### src/rtl/if_fetch_stage_pkg.sv
// Shared definitions for the instruction-fetch stage: default widths, NOP encoding and fetch FSM states.
package if_fetch_stage_pkg;

    localparam int unsigned DEF_ADDR_W = 32;
    localparam int unsigned DEF_DATA_W = 32;
    localparam int unsigned STATE_W    = 3;

    // sll $0,$0,0
    localparam logic [DEF_DATA_W-1:0] DEF_NOP_INSN = 32'h0000_0000;

    typedef enum logic [STATE_W-1:0] {
        ST_IDLE  = 3'd0,
        ST_FETCH = 3'd1,
        ST_WAIT  = 3'd2,
        ST_HOLD  = 3'd3,
        ST_DRAIN = 3'd4
    } fetch_state_e;

endpackage

### src/rtl/if_fetch_stage_if_id_reg.sv
// IF/ID pipeline register: reset loads NOP, clear drops valid only, load captures a new instruction.
module if_id_reg #(
    parameter int unsigned ADDR_W = 32,
    parameter int unsigned DATA_W = 32,
    parameter logic [DATA_W-1:0] NOP_INSN = '0
) (
    input  logic              clk,
    input  logic              rst,
    input  logic              load_i,
    input  logic              clear_i,
    input  logic [DATA_W-1:0] instr_i,
    input  logic [ADDR_W-1:0] pc4_i,
    output logic              valid_o,
    output logic [DATA_W-1:0] instr_o,
    output logic [ADDR_W-1:0] pc4_o
);

    always_ff @(posedge clk) begin
        if (rst) begin
            valid_o <= 1'b0;
            instr_o <= NOP_INSN;
            pc4_o   <= '0;
        end else if (clear_i) begin
            valid_o <= 1'b0;
        end else if (load_i) begin
            valid_o <= 1'b1;
            instr_o <= instr_i;
            pc4_o   <= pc4_i;
        end
    end

endmodule

### src/rtl/if_fetch_stage.sv
// Instruction-fetch stage: PC -> imem req/ack -> IF/ID, with decode stall hold buffer and branch flush.
// Optional FETCH_STATS_EN adds fetch_cnt / stall_cnt outputs.
module if_fetch_stage
    import if_fetch_stage_pkg::*;
#(
    parameter int unsigned ADDR_W = DEF_ADDR_W,
    parameter int unsigned DATA_W = DEF_DATA_W,
    parameter logic [DATA_W-1:0] NOP_INSN = DEF_NOP_INSN
) (
    input  logic              clk,
    input  logic              rst,
    input  logic [ADDR_W-1:0] pc,
    output logic              pc_en,
    output logic              imem_req,
    output logic [ADDR_W-1:0] imem_addr,
    input  logic              imem_ack,
    input  logic [DATA_W-1:0] imem_rdata,
    input  logic              id_stall,
    input  logic              flush,
    output logic              if_id_valid,
    output logic [DATA_W-1:0] if_id_instr,
    output logic [ADDR_W-1:0] if_id_pc4
`ifdef FETCH_STATS_EN
    ,
    output logic [31:0]       fetch_cnt,
    output logic [31:0]       stall_cnt
`endif
);

    fetch_state_e      state_q, state_d;
    logic [ADDR_W-1:0] addr_q;
    logic [DATA_W-1:0] hold_instr_q, hold_instr_d;
    logic [ADDR_W-1:0] hold_pc4_q, hold_pc4_d;
    logic [ADDR_W-1:0] pc_word, pc_plus4;
    logic              load_c, clear_c, consume_c;
    logic [DATA_W-1:0] load_instr_c;
    logic [ADDR_W-1:0] load_pc4_c;

    assign pc_word   = pc & ~ADDR_W'(3);
    assign pc_plus4  = pc_word + ADDR_W'(4);
    assign consume_c = if_id_valid && !id_stall;

    // The HOLD state itself marks the hold buffer as occupied.
    always_comb begin
        state_d      = state_q;
        hold_instr_d = hold_instr_q;
        hold_pc4_d   = hold_pc4_q;
        pc_en        = 1'b0;
        load_c       = 1'b0;
        load_instr_c = imem_rdata;
        load_pc4_c   = pc_plus4;
        unique case (state_q)
            ST_IDLE: state_d = ST_FETCH;
            ST_FETCH, ST_WAIT: begin
                if (flush) begin
                    state_d = imem_ack ? ST_FETCH : ST_DRAIN;
                end else if (imem_ack) begin
                    pc_en = 1'b1;
                    if (!if_id_valid || !id_stall) begin
                        load_c  = 1'b1;
                        state_d = ST_FETCH;
                    end else begin
                        hold_instr_d = imem_rdata;
                        hold_pc4_d   = pc_plus4;
                        state_d      = ST_HOLD;
                    end
                end else begin
                    state_d = ST_WAIT;
                end
            end
            ST_HOLD: begin
                if (flush) begin
                    state_d = ST_FETCH;
                end else if (!id_stall) begin
                    load_c       = 1'b1;
                    load_instr_c = hold_instr_q;
                    load_pc4_c   = hold_pc4_q;
                    state_d      = ST_FETCH;
                end
            end
            ST_DRAIN: begin
                if (imem_ack) state_d = ST_FETCH;
            end
            default: state_d = ST_IDLE;
        endcase
        clear_c = flush || (consume_c && !load_c);
    end

    // DRAIN keeps presenting the abandoned address while the PC may already hold the branch target.
    always_comb begin
        imem_req  = 1'b0;
        imem_addr = '0;
        unique case (state_q)
            ST_FETCH, ST_WAIT: begin
                imem_req  = 1'b1;
                imem_addr = pc_word;
            end
            ST_DRAIN: begin
                imem_req  = 1'b1;
                imem_addr = addr_q;
            end
            default: ;
        endcase
    end

    always_ff @(posedge clk) begin
        if (rst) begin
            state_q      <= ST_IDLE;
            addr_q       <= '0;
            hold_instr_q <= NOP_INSN;
            hold_pc4_q   <= '0;
        end else begin
            state_q      <= state_d;
            hold_instr_q <= hold_instr_d;
            hold_pc4_q   <= hold_pc4_d;
            if (state_q == ST_FETCH || state_q == ST_WAIT) addr_q <= pc_word;
        end
    end

    if_id_reg #(
        .ADDR_W   (ADDR_W),
        .DATA_W   (DATA_W),
        .NOP_INSN (NOP_INSN)
    ) u_if_id_reg (
        .clk     (clk),
        .rst     (rst),
        .load_i  (load_c),
        .clear_i (clear_c),
        .instr_i (load_instr_c),
        .pc4_i   (load_pc4_c),
        .valid_o (if_id_valid),
        .instr_o (if_id_instr),
        .pc4_o   (if_id_pc4)
    );

`ifdef FETCH_STATS_EN
    always_ff @(posedge clk) begin
        if (rst) begin
            fetch_cnt <= '0;
            stall_cnt <= '0;
        end else begin
            if (pc_en) fetch_cnt <= fetch_cnt + 32'd1;
            if ((imem_req && !imem_ack) || state_q == ST_HOLD) stall_cnt <= stall_cnt + 32'd1;
        end
    end
`endif

endmodule

### config.mk
export PLATFORM = ihp-sg13g2
export DESIGN_NAME = if_fetch_stage
export DESIGN_NICKNAME = d
export VERILOG_FILES = /design/src/rtl/if_fetch_stage_pkg.sv /design/src/rtl/if_fetch_stage_if_id_reg.sv /design/src/rtl/if_fetch_stage.sv
export SDC_FILE = /design/constraint.sdc
export NUM_CORES = 1
export LEC_CHECK = 0
export ABC_AREA = 1
export BUFFER_PORTS_ARGS = -buffer_cell sg13g2_buf_4
export CAP_MARGIN = 5
export CORE_ASPECT_RATIO = 0.75
export CORE_UTILIZATION = 52
export DETAILED_ROUTE_END_ITERATION = 10
export PLACE_DENSITY_LB_ADDON = 0.2
export SETUP_SLACK_MARGIN = 0.1
export SYNTH_ARGS = -nofsm -noshare
export SYNTH_HDL_FRONTEND = slang
export SYNTH_HIERARCHICAL = 1
export SYNTH_SLANG_ARGS = --single-unit
### constraint.sdc
create_clock -name clk -period 1.76 [get_ports clk]
set_input_delay 0.264 -clock clk [delete_from_list [all_inputs] [get_ports clk]]
set_output_delay 0.264 -clock clk [all_outputs]
set_load 0.02 [all_outputs]
; ---- After elaboration in Yosys (flattened, before gate mapping)
; Index checks and enable logic that the tools add are counted.
; W data, S select, Z words.
[word_totals]
regBits = 162
out_inout_bits = 99
wordCells = 57
inputBits = 69
[op_classes]
reduce_logical = 15
mux = 25
eq_ne = 6
n_addsub = 1
bitwise = 3
[ops]
columns = operator, count
row1 = $mux W32, 6
row2 = $pmux W32 S2, 1
row3 = $add A32 B3 Y32 const B, 1
row4 = $mux W3, 6
row5 = $pmux W3 S4, 1
row6 = $mux W1, 9
row7 = $eq A3 B2 Y1 const B, 2
row8 = $reduce_and A2 Y1, 2
row9 = $reduce_and A4 Y1, 1
row10 = $reduce_or A2 Y1, 2
row11 = $eq A3 B1 Y1 const B, 1
row12 = $eq A3 B3 Y1 const B, 1
row13 = $logic_not A1 Y1, 3
row14 = $logic_not A3 Y1, 1
row15 = $logic_or A1 B1 Y1, 3
row16 = $ne A3 B3 Y1 const B, 1
row17 = $not A1 Y1, 3
row18 = $reduce_or A3 Y1, 1
row19 = $logic_and A1 B1 Y1, 2
row20 = $mux W2, 1
row21 = $ne A2 B2 Y1 const B, 1
row22 = $pmux W1 S2, 1

; ---- Longest topological paths before layout
; Gate-level depths: netlist (run 1).
[logic_depth]
word_depth = 11
mapped_depth = 15
ltp_nobuf = 12

; ---- By module
; Netlist (run 1), hierarchy kept.
[by_module_without_submodules]
columns = mod, seq_area_each_um2, cells_per_inst, area_each_um2, instances
row1 = if_fetch_stage, 4653.9, 700, 9594.5, 1
row2 = if_id_reg, 3184.3, 413, 6669.7, 1

; ---- Least setup slack after synthesis (run 1)
; OpenSTA, ideal clock, no wires.
[synth_timing]
path_kind = input to register
from = input port pc[3]
to = register u_if_id_reg.pc4_o[30]
path_stages = 12
setup_ns = 0.120
n_path_buf = 0
slack_ns = -0.129
t_required_ns = 1.640
t_arrival_ns = 1.769
cell_sequence = nand2_2 > nor3_2 > nand4_1 > nor3_2 > nand4_1 > nor3_2 > nand3_1 > nand2_1 > nand2_1 > a21oi_1 > nand2b_1 > nor2b_1
[synth_between]
elab_chain_cells = 4
[synth_lines]
columns = item, line_no
row1 = "start, declared", if_fetch_stage.sv:12  ; input logic [ADDR_W-1:0] pc,
row2 = $add A32 B3 Y32 (*), if_fetch_stage.sv:40  ; assign pc_plus4 = pc_word + ADDR_W'(4);
row3 = $mux W32, if_fetch_stage.sv:74  ; end else if (!id_stall) begin
row4 = $mux W32, if_fetch_stage.sv:72  ; if (flush) begin
row5 = $mux W32 (*), if_fetch_stage.sv:52  ; unique case (state_q)
row6 = net load_pc4_c[30], if_fetch_stage.sv:37  ; logic [ADDR_W-1:0] load_pc4_c;
row7 = "end signal, assigned", if_fetch_stage_if_id_reg.sv:28  ; pc4_o <= pc4_i;
row8 = "end, declared", if_fetch_stage_if_id_reg.sv:15  ; output logic [ADDR_W-1:0] pc4_o
; Mark *: on every way through the listed nets, which the timed path passes. The rest lies on a longest branch.
; A chain may end at the register's enable or synchronous reset.

; ---- Final worst setup path (run 1)
[layout_timing]
from = register state_q[0]
to = output port imem_addr[27]
[layout_between]
elab_chain_cells = 3
elab_cells_between_ends = 5
classes_between = 3 x eq/ne / 1 x mux / 1 x reduce/logical
[layout_lines]
columns = item, line_no
row1 = "start, declared", if_fetch_stage.sv:30  ; fetch_state_e state_q, state_d;
row2 = "start signal, assigned", if_fetch_stage.sv:113  ; state_q <= state_d;
row3 = $eq A3 B1 Y1 / $eq A3 B2 Y1 (equally long branches), if_fetch_stage.sv:93  ; unique case (state_q)
row4 = $reduce_or A2 Y1, if_fetch_stage.sv:93
row5 = $pmux W32 S2 (*), if_fetch_stage.sv:93
row6 = "end, declared", if_fetch_stage.sv:15  ; output logic [ADDR_W-1:0] imem_addr,
; Every way passes the cells marked *; elsewhere a longest branch is shown, timed or not.

==> results.yml, run 1 <==
status:
  status: "finished with violations"
  failed_checks: "max-fanout violations"
routing:
  wirelength_um: 32600
  top_layer: "Metal5"
  drtIter0Drc: 395
  detail-route-antenna-nets: 0
  wl_per_cell_um: 20.8
  viasPerCell: 4.99
  metal3_length_um: 14300
  num_vias: 7825
  wl_metal4_um: 596
  drc: 0
  drtPass1Iterations: 4
  routedLengthmetal2_um: 17700
timing:
  tightestPinTransition_ns: 0.241
  setup_viol: 0
  rsz0062_at_grt: "true"
  slew_viol_final: 0
  hold_violations: 0
  relSlewSlack_pct: 90.4
  fin_tns_setup_ns: 0
  setup_slack_ns: 0.183
  worst_hold_slack_ns: 0.0565
  layout_min_cycle_time_ns: 1.58
  skew_ns: 0.00471
  fin_crit_sh_pct: 89.6
  maxClockFrequency_mhz: 634
  drv_fanout: 1
logic_synthesis:
  ys_seq_area_share_pct: 48.2
  yosysWarnings: 4
  ys_types: 32
  synth.area.mux_share_pct: 0.112
  syn_area_per_cell_um2: 14.6
  ys_ff_latch: 160
  syn-instance-count: 1113
  synth_comb_area_leader: "simple AND/OR/NAND/NOR gates"
  synth_compound_gate_area_share_pct: 14.5
  synth_xor_area_share_pct: 1.52
  syn_area_um2: 16300
  synth-simple-area-share_pct: 24.3
place:
  dpl.hpwl_um: 25600
  place_ws_ns: -0.135
  place_congestion: 0.518
  port_buffers: 163
  dp_cells: 1509
critical_path:
  r2r_slack_ns: 0.21
  path_delay_family: "buffers and inverters"
  setup.worst_path.end: "imem_addr[27]"
  crit_chain: "nor2_2 -> nand2_2 -> buf_1 -> buf_1 -> o21ai_1 -> buf_4"
  cp_num_buf_inv: 3
  crit_path_start: "state_q[0]$_SDFFE_PP0P_"
  slowest_delay_ns: 0.19
  reg2reg_depth: 13
  critPathArrivalTime_ns: 1.31
  critPathCaptureType: "primary output"
  cp.required_ns: 1.50
  r2r_start: "state_q[0]$_SDFFE_PP0P_"
  cpMostUsedCell: "buf_1"
  start_kind: "flop"
  slowest_stage: "dfrbpq_2"
  rr_endpoint: "u_if_id_reg/instr_o[14]$_SDFFE_PP0P_"
  crit_type: "reg2out"
  path_depth: 6
  crit_fanout: 8
die:
  dieHeight_um: 188
  rows: 40
  taps: 0
  core_area_um2: 30800
  die_x_um: 239
  io_pins: 168
  start_util_pct: 52.9
  die-area_um2: 45000
clocking:
  cts_tree: "built"
  clk_pin_slew_ns: 0.03
  h-tree-depth: 5
  cts_sinks: 160
  numCtsBuffers: 49
  root_buffer: "buf_8"
  clockBufferDepth: 3
  clk_latency_ns: 0.37
  cts_hold_buf: 0
power:
  power_density_nw_per_um2: 456
  total_leakage_power_uw: 0.717
  ir_worst_vdd_uv: 14600
grt:
  antenna_found_initial: 0
  grt_start_max_net_pins: 17
  grt_pass1_vias: 8117
  grt_pass1_wl_um: 51300
  track_usage_pct: 9.60
  grt_overflow: 0
min_path:
  hold_class: "in2reg"
  hold_depth: 2
cells_and_area:
  finalNonFillerCells: 1567
  area_growth_pct: 33.6
  utilization_pct: 70.6
  nNetsFinal: 1638
  drive_above_1_share_pct: 24.7
  antenna_cells: 0
job:
  maxCapViolCount: 0
==> layer usage <==
metal / global-route usage (%) / vias up
Metal5: 0 / -
Metal4: 0.0195 / 4
Metal3: 15.6 / 100
Metal2: 23.6 / 3378
Metal1: - / 4343
==> worst min path at each step <==
stage	slack (ns)	to	startpoint
after floorplan	0.27	hold_instr_q[0]$_SDFFE_PP0P_	hold_instr_q[0]$_SDFFE_PP0P_
after global placement	0.28	hold_instr_q[1]$_SDFFE_PP0P_	hold_instr_q[1]$_SDFFE_PP0P_
after detailed placement	0.28	hold_instr_q[10]$_SDFFE_PP0P_	hold_instr_q[10]$_SDFFE_PP0P_
after CTS	0.05	u_if_id_reg/valid_o$_SDFFE_PP0P_	rst
after global routing	0.05	u_if_id_reg/valid_o$_SDFFE_PP0P_	rst
final	0.06	u_if_id_reg/valid_o$_SDFFE_PP0P_	rst
==> logic make-up after synthesis <==
kind of cell / after synthesis
buffers and inverters: 230
other: 3
XOR/XNOR: 17
AO/OA/AOI/OAI: 260
AND/OR/NAND/NOR: 442
flip-flops: 160
multiplexers: 1
==> power breakdown <==
| group | switching (µW) | internal [µW] |
|---|---|---|
| Combinational | 487 | 404 |
| Sequential | 39.6 | 5080 |
| Clock | 1210 | 2690 |
==> per-stage QoR <==
step	total power (µW)	instance area, µm²
final	9920	21700
after floorplan	5650	17400
after global routing	10200	21700
after detailed placement	6000	20000
after global placement	5990	20000
after CTS	9930	21600
==> final cells by class <==
| type | instances | area [µm²] |
|---|---|---|
| Clock buffer | 49 | 1500 |
| Timing Repair Buffer | 314 | 3670 |
| Inverter | 160 | 884 |
| Sequential cell | 160 | 7840 |
| Multi-Input combinational cell | 720 | 6650 |
| Tie cell | 164 | 1190 |
| Fill cell | 1526 | 9040 |
==> sequential cells by signal, summed over array words and instances, names as in the netlist <==
name	cells
addr_q	30
hold_pc4_q	30
u_if_id_reg/instr_o	32
hold_instr_q	32
state_q	3
u_if_id_reg/pc4_o	32
u_if_id_reg/valid_o	1
==> cells in the final DEF (no fill, tap or decap) <==
cell | netlist | routed
a21oi_1 | 128 | 127
a21oi_2 | 0 | 1
and2_1 | 1 | 1
and3_1 | 3 | 3
buf_1 | 50 | 112
buf_16 | 7 | 16
buf_2 | 1 | 23
buf_4 | 2 | 174
buf_8 | 10 | 38
dfrbpq_1 | 160 | 157
dfrbpq_2 | 0 | 3
inv_1 | 158 | 157
inv_2 | 1 | 1
inv_4 | 1 | 2
mux2_1 | 1 | 1
nand2_1 | 162 | 147
nand2_2 | 82 | 97
nand2b_1 | 58 | 58
nand2b_2 | 11 | 11
nand3_1 | 8 | 8
nand4_1 | 5 | 5
nor2_1 | 35 | 32
nor2_2 | 2 | 5
nor2b_1 | 54 | 54
nor2b_2 | 11 | 11
nor3_1 | 5 | 4
nor3_2 | 3 | 4
o21ai_1 | 132 | 132
or2_1 | 1 | 1
or2_2 | 1 | 1
tiehi | 2 | 160
tielo | 1 | 4
xnor2_1 | 9 | 9
xor2_1 | 8 | 8
==> synth_stat cells <==
| cell | count | area [µm²] |
|---|---|---|
| inv_2 | 1 | 7.26 |
| nand2_2 | 82 | 893 |
| tielo | 1 | 7.26 |
| nor3_2 | 3 | 49.0 |
| nor2_1 | 35 | 254 |
| nand3_1 | 8 | 72.6 |
| a21oi_1 | 128 | 1160 |
| tiehi | 2 | 14.5 |
| dfrbpq_1 | 160 | 7840 |
| buf_16 | 7 | 318 |
| buf_8 | 10 | 236 |
| buf_4 | 2 | 29.0 |
| inv_4 | 1 | 10.9 |
| buf_2 | 1 | 9.07 |
| nor2b_1 | 54 | 490 |
| o21ai_1 | 132 | 1200 |
| nand4_1 | 5 | 54.4 |
| nand2b_1 | 58 | 526 |
| and2_1 | 1 | 9.07 |
| nor2b_2 | 11 | 140 |
| nand2_1 | 162 | 1180 |
| nor2_2 | 2 | 21.8 |
| xor2_1 | 8 | 116 |
| xnor2_1 | 9 | 131 |
| or2_2 | 1 | 10.9 |
| mux2_1 | 1 | 18.1 |
| buf_1 | 50 | 363 |
| nand2b_2 | 11 | 160 |
| and3_1 | 3 | 38.1 |
| inv_1 | 158 | 860 |
| or2_1 | 1 | 9.07 |
| nor3_1 | 5 | 45.4 |
==> what timing repair did <==
item                                    CTS  global route
resized for setup                        16            34
pin swaps                                 2             4
endpoints found under the hold margin     0             0
endpoints found under the setup margin   30            92
setup buffers                             4             5
No activity file was read; power rests on OpenSTA's default activity.
==> run 2: changes to the inputs <==
--- a/config.mk
+++ b/config.mk
@@ -5,12 +5,12 @@
 export SDC_FILE = /design/constraint.sdc
 export NUM_CORES = 1
 export LEC_CHECK = 0
-export ABC_AREA = 1
 export BUFFER_PORTS_ARGS = -buffer_cell sg13g2_buf_4
 export CAP_MARGIN = 5
 export CORE_ASPECT_RATIO = 0.75
 export CORE_UTILIZATION = 52
 export DETAILED_ROUTE_END_ITERATION = 10
+export GPL_ROUTABILITY_DRIVEN = 0
 export PLACE_DENSITY_LB_ADDON = 0.2
 export SETUP_SLACK_MARGIN = 0.1
 export SYNTH_ARGS = -nofsm -noshare
==> results.yml, run 2 <==
critical_path:
  crit_chain: "xor2_1 -> and2_2 -> buf_1 -> a22oi_1 -> inv_1 -> buf_4"
  crit_type: "reg2out"
  start_kind: "flop"
  slowest_stage: "dfrbpq_2"
  cp.required_ns: 1.50
  crit_fanout: 7
  critPathCaptureType: "primary output"
  slowest_delay_ns: 0.21
  critPathArrivalTime_ns: 1.35
clocking:
  cts_tree: "built"
  clockBufferDepth: 3
  numCtsBuffers: 49
  clk_pin_slew_ns: 0.03
  clk_latency_ns: 0.37
  root_buffer: "buf_8"
  h-tree-depth: 5
  cts_hold_buf: 0
  cts_sinks: 160
die:
  rows: 40
  io_pins: 168
  die_x_um: 241
  taps: 0
  core_area_um2: 31100
  die-area_um2: 45600
  dieHeight_um: 189
  start_util_pct: 53.2
logic_synthesis:
  synth_common_cells: "dfrbpq_1, nand2_1, nor2b_1"
  synthTopCellsByArea: "dfrbpq_1, mux2_1, nor2b_1"
  ys_ff_latch: 160
  syn-instance-count: 975
  synth_top_area_cell: "dfrbpq_1"
  ys_seq_area_share_pct: 47.4
  syn_area_per_cell_um2: 17.0
  synth_most_common_cell: "dfrbpq_1"
  synth_top_area_share_pct: 47.4
  yosysWarnings: 4
  ys_types: 33
  syn_area_um2: 16500
  synth_flop_cell: "dfrbpq_1"
cells_and_area:
  finalNonFillerCells: 1391
  seqCellArea_um2: 7840
  nNetsFinal: 1462
  final_common_cell: "buf_4"
  final_cell_mix: "buf_4, tiehi, dfrbpq_1"
  fill_cells: 1479
  area_growth_pct: 29.9
  fin_area_um2: 21500
  antenna_cells: 0
  drive_above_1_share_pct: 18.5
  reg_top3: "hold_instr_q x32, u_if_id_reg/instr_o x32, u_if_id_reg/pc4_o x32"
  multi_input_area_um2: 7160
place:
  dp_cells: 1330
  dpl.hpwl_um: 25700
  placed_area_um2: 19800
  port_buffers: 163
status:
  status: "finished with violations"
  failed_checks: "max-fanout violations"
power:
  total_leakage_power_uw: 0.753
  intPower_uw: 8100
  ir_worst_vdd_uv: 11100
  power_frac_comb_pct: 8.0
  p_sw_uw: 1650
  p_clk_share_pct: 40.1
  power_density_nw_per_um2: 454
  seqPwrFrac_pct: 51.9
  switching_share_pct: 16.9
timing:
  layout_min_cycle_time_ns: 1.61
  fin_tns_setup_ns: 0
  relSlewSlack_pct: 89.6
  hold_violations: 0
  setup_viol: 0
  skew_ns: 0.00587
  tightestPinTransition_ns: 0.261
  drv_fanout: 1
  rsz0062_at_grt: "true"
  slew_viol_final: 0
  maxClockFrequency_mhz: 621
  fin_crit_sh_pct: 91.5
grt:
  grt_overflow: 0
  track_usage_pct: 9.41
  antenna_found_initial: 0
  grt_start_max_net_pins: 17
  grt_pass1_vias: 7806
  grt_pass1_wl_um: 50600
routing:
  drtIter0Drc: 393
  metal3_length_um: 15000
  detail-route-antenna-nets: 0
  drc: 0
  num_vias: 7451
  wl_metal4_um: 619
  viasPerCell: 5.36
  wl_per_cell_um: 23.5
  wirelength_um: 32700
  routedLengthmetal2_um: 17000
  drtPass1Iterations: 4
min_path:
  hold_class: "in2reg"
job:
  maxCapViolCount: 0
run 2: cell types whose count changed after synthesis, sizes merged, moves of 7 or more:
cell	previous run	this run
inv	160	39
o21ai	132	27
nand2	244	140
mux2	1	104
nand2b	69	1
nor2b	65	130
a22oi	0	31
buf	70	94
a21oi	128	109
xnor2	9	23
nor2	37	49
nor3	8	17
nor4	0	7
run 2: worst paths after layout:
kind | cells past startpoint | slack [ns] | to | startpoint
worst min register to register | 2 | 0.29 | hold_instr_q[1]$_SDFFE_PP0P_ | hold_instr_q[1]$_SDFFE_PP0P_
worst max-delay path | 6 | 0.15 | imem_addr[21] | state_q[1]$_SDFFE_PP0P_
worst min-delay path | 3 | 0.07 | hold_instr_q[2]$_SDFFE_PP0P_ | imem_rdata[2]
worst max register to register | 11 | 0.23 | u_if_id_reg/instr_o[20]$_SDFFE_PP0P_ | state_q[1]$_SDFFE_PP0P_
run 2: stage by stage:
step | worst slack (ns) | util (%) | total power [µW] | hold WS [ns]
floorplan | 0.348 | - | 5570 | 0.277
global placement | 0.126 | 63.7 | 5830 | 0.285
detailed placement | 0.121 | 63.7 | 5840 | 0.290
CTS | 0.102 | 68.6 | 9750 | 0.0400
global route | 0.0326 | 69.2 | 10000 | 0.0375
finish | 0.150 | 69.2 | 9750 | 0.0654
run 2: power by group through the flow:
| stage | sequential (µW) | combinational (µW) | clock [µW] |
|---|---|---|---|
| 4_1_cts | 5070 | 743 | 3940 |
| 3_3_place_gp | 5100 | 723 | 0 |
| 6_report | 5070 | 777 | 3910 |
| 3_5_place_dp | 5110 | 733 | 0 |
| 2_1_floorplan | 5110 | 455 | 0 |
| 5_1_grt | 5070 | 849 | 4110 |
run 2: repair_timing:
item,4_1_cts,5_1_grt
setup buffers,1,11
pin swaps,1,5
resized for setup,10,16
setup endpoints to repair,29,56
run 2: cell families (layout without fill, tap and decap cells):
family / count (synthesis) / in the layout / share of synthesized area, %
compound gates: 168 / 168 / 9.58
xor+xnor: 30 / 30 / 2.63
buf+inv: 133 / 388 / 9.21
flops: 160 / 160 / 47.4
mux: 104 / 104 / 11.4
other cells: 3 / 164 / 0.132
simple gates: 377 / 377 / 19.6
run 2: metal layers:
metal | GRT usage [%] | share of wire [%]
Metal2 | 22.0 | 52
Metal3 | 16.0 | 46
Metal4 | 0.134 | 1.9
Metal5 | 0 | 0.018
run 2: layout make-up:
type	instances	share of cell area, %
Sequential cell	160	36.5
Multi-Input combinational cell	679	33.3
Timing Repair Buffer	300	16.6
Clock buffer	49	7.00
Tie cell	164	5.54
Inverter	39	0.988
run 2: critical path: cells and delay by family, from the launching register on:
family / cells / cell delay (ns)
and+or+nand+nor: 1 / 0.20
xor gates and xnor gates: 1 / 0.14
DFF: 1 / 0.21
AOI/OAI and AO/OA: 1 / 0.10
buffers and inverters: 3 / 0.32
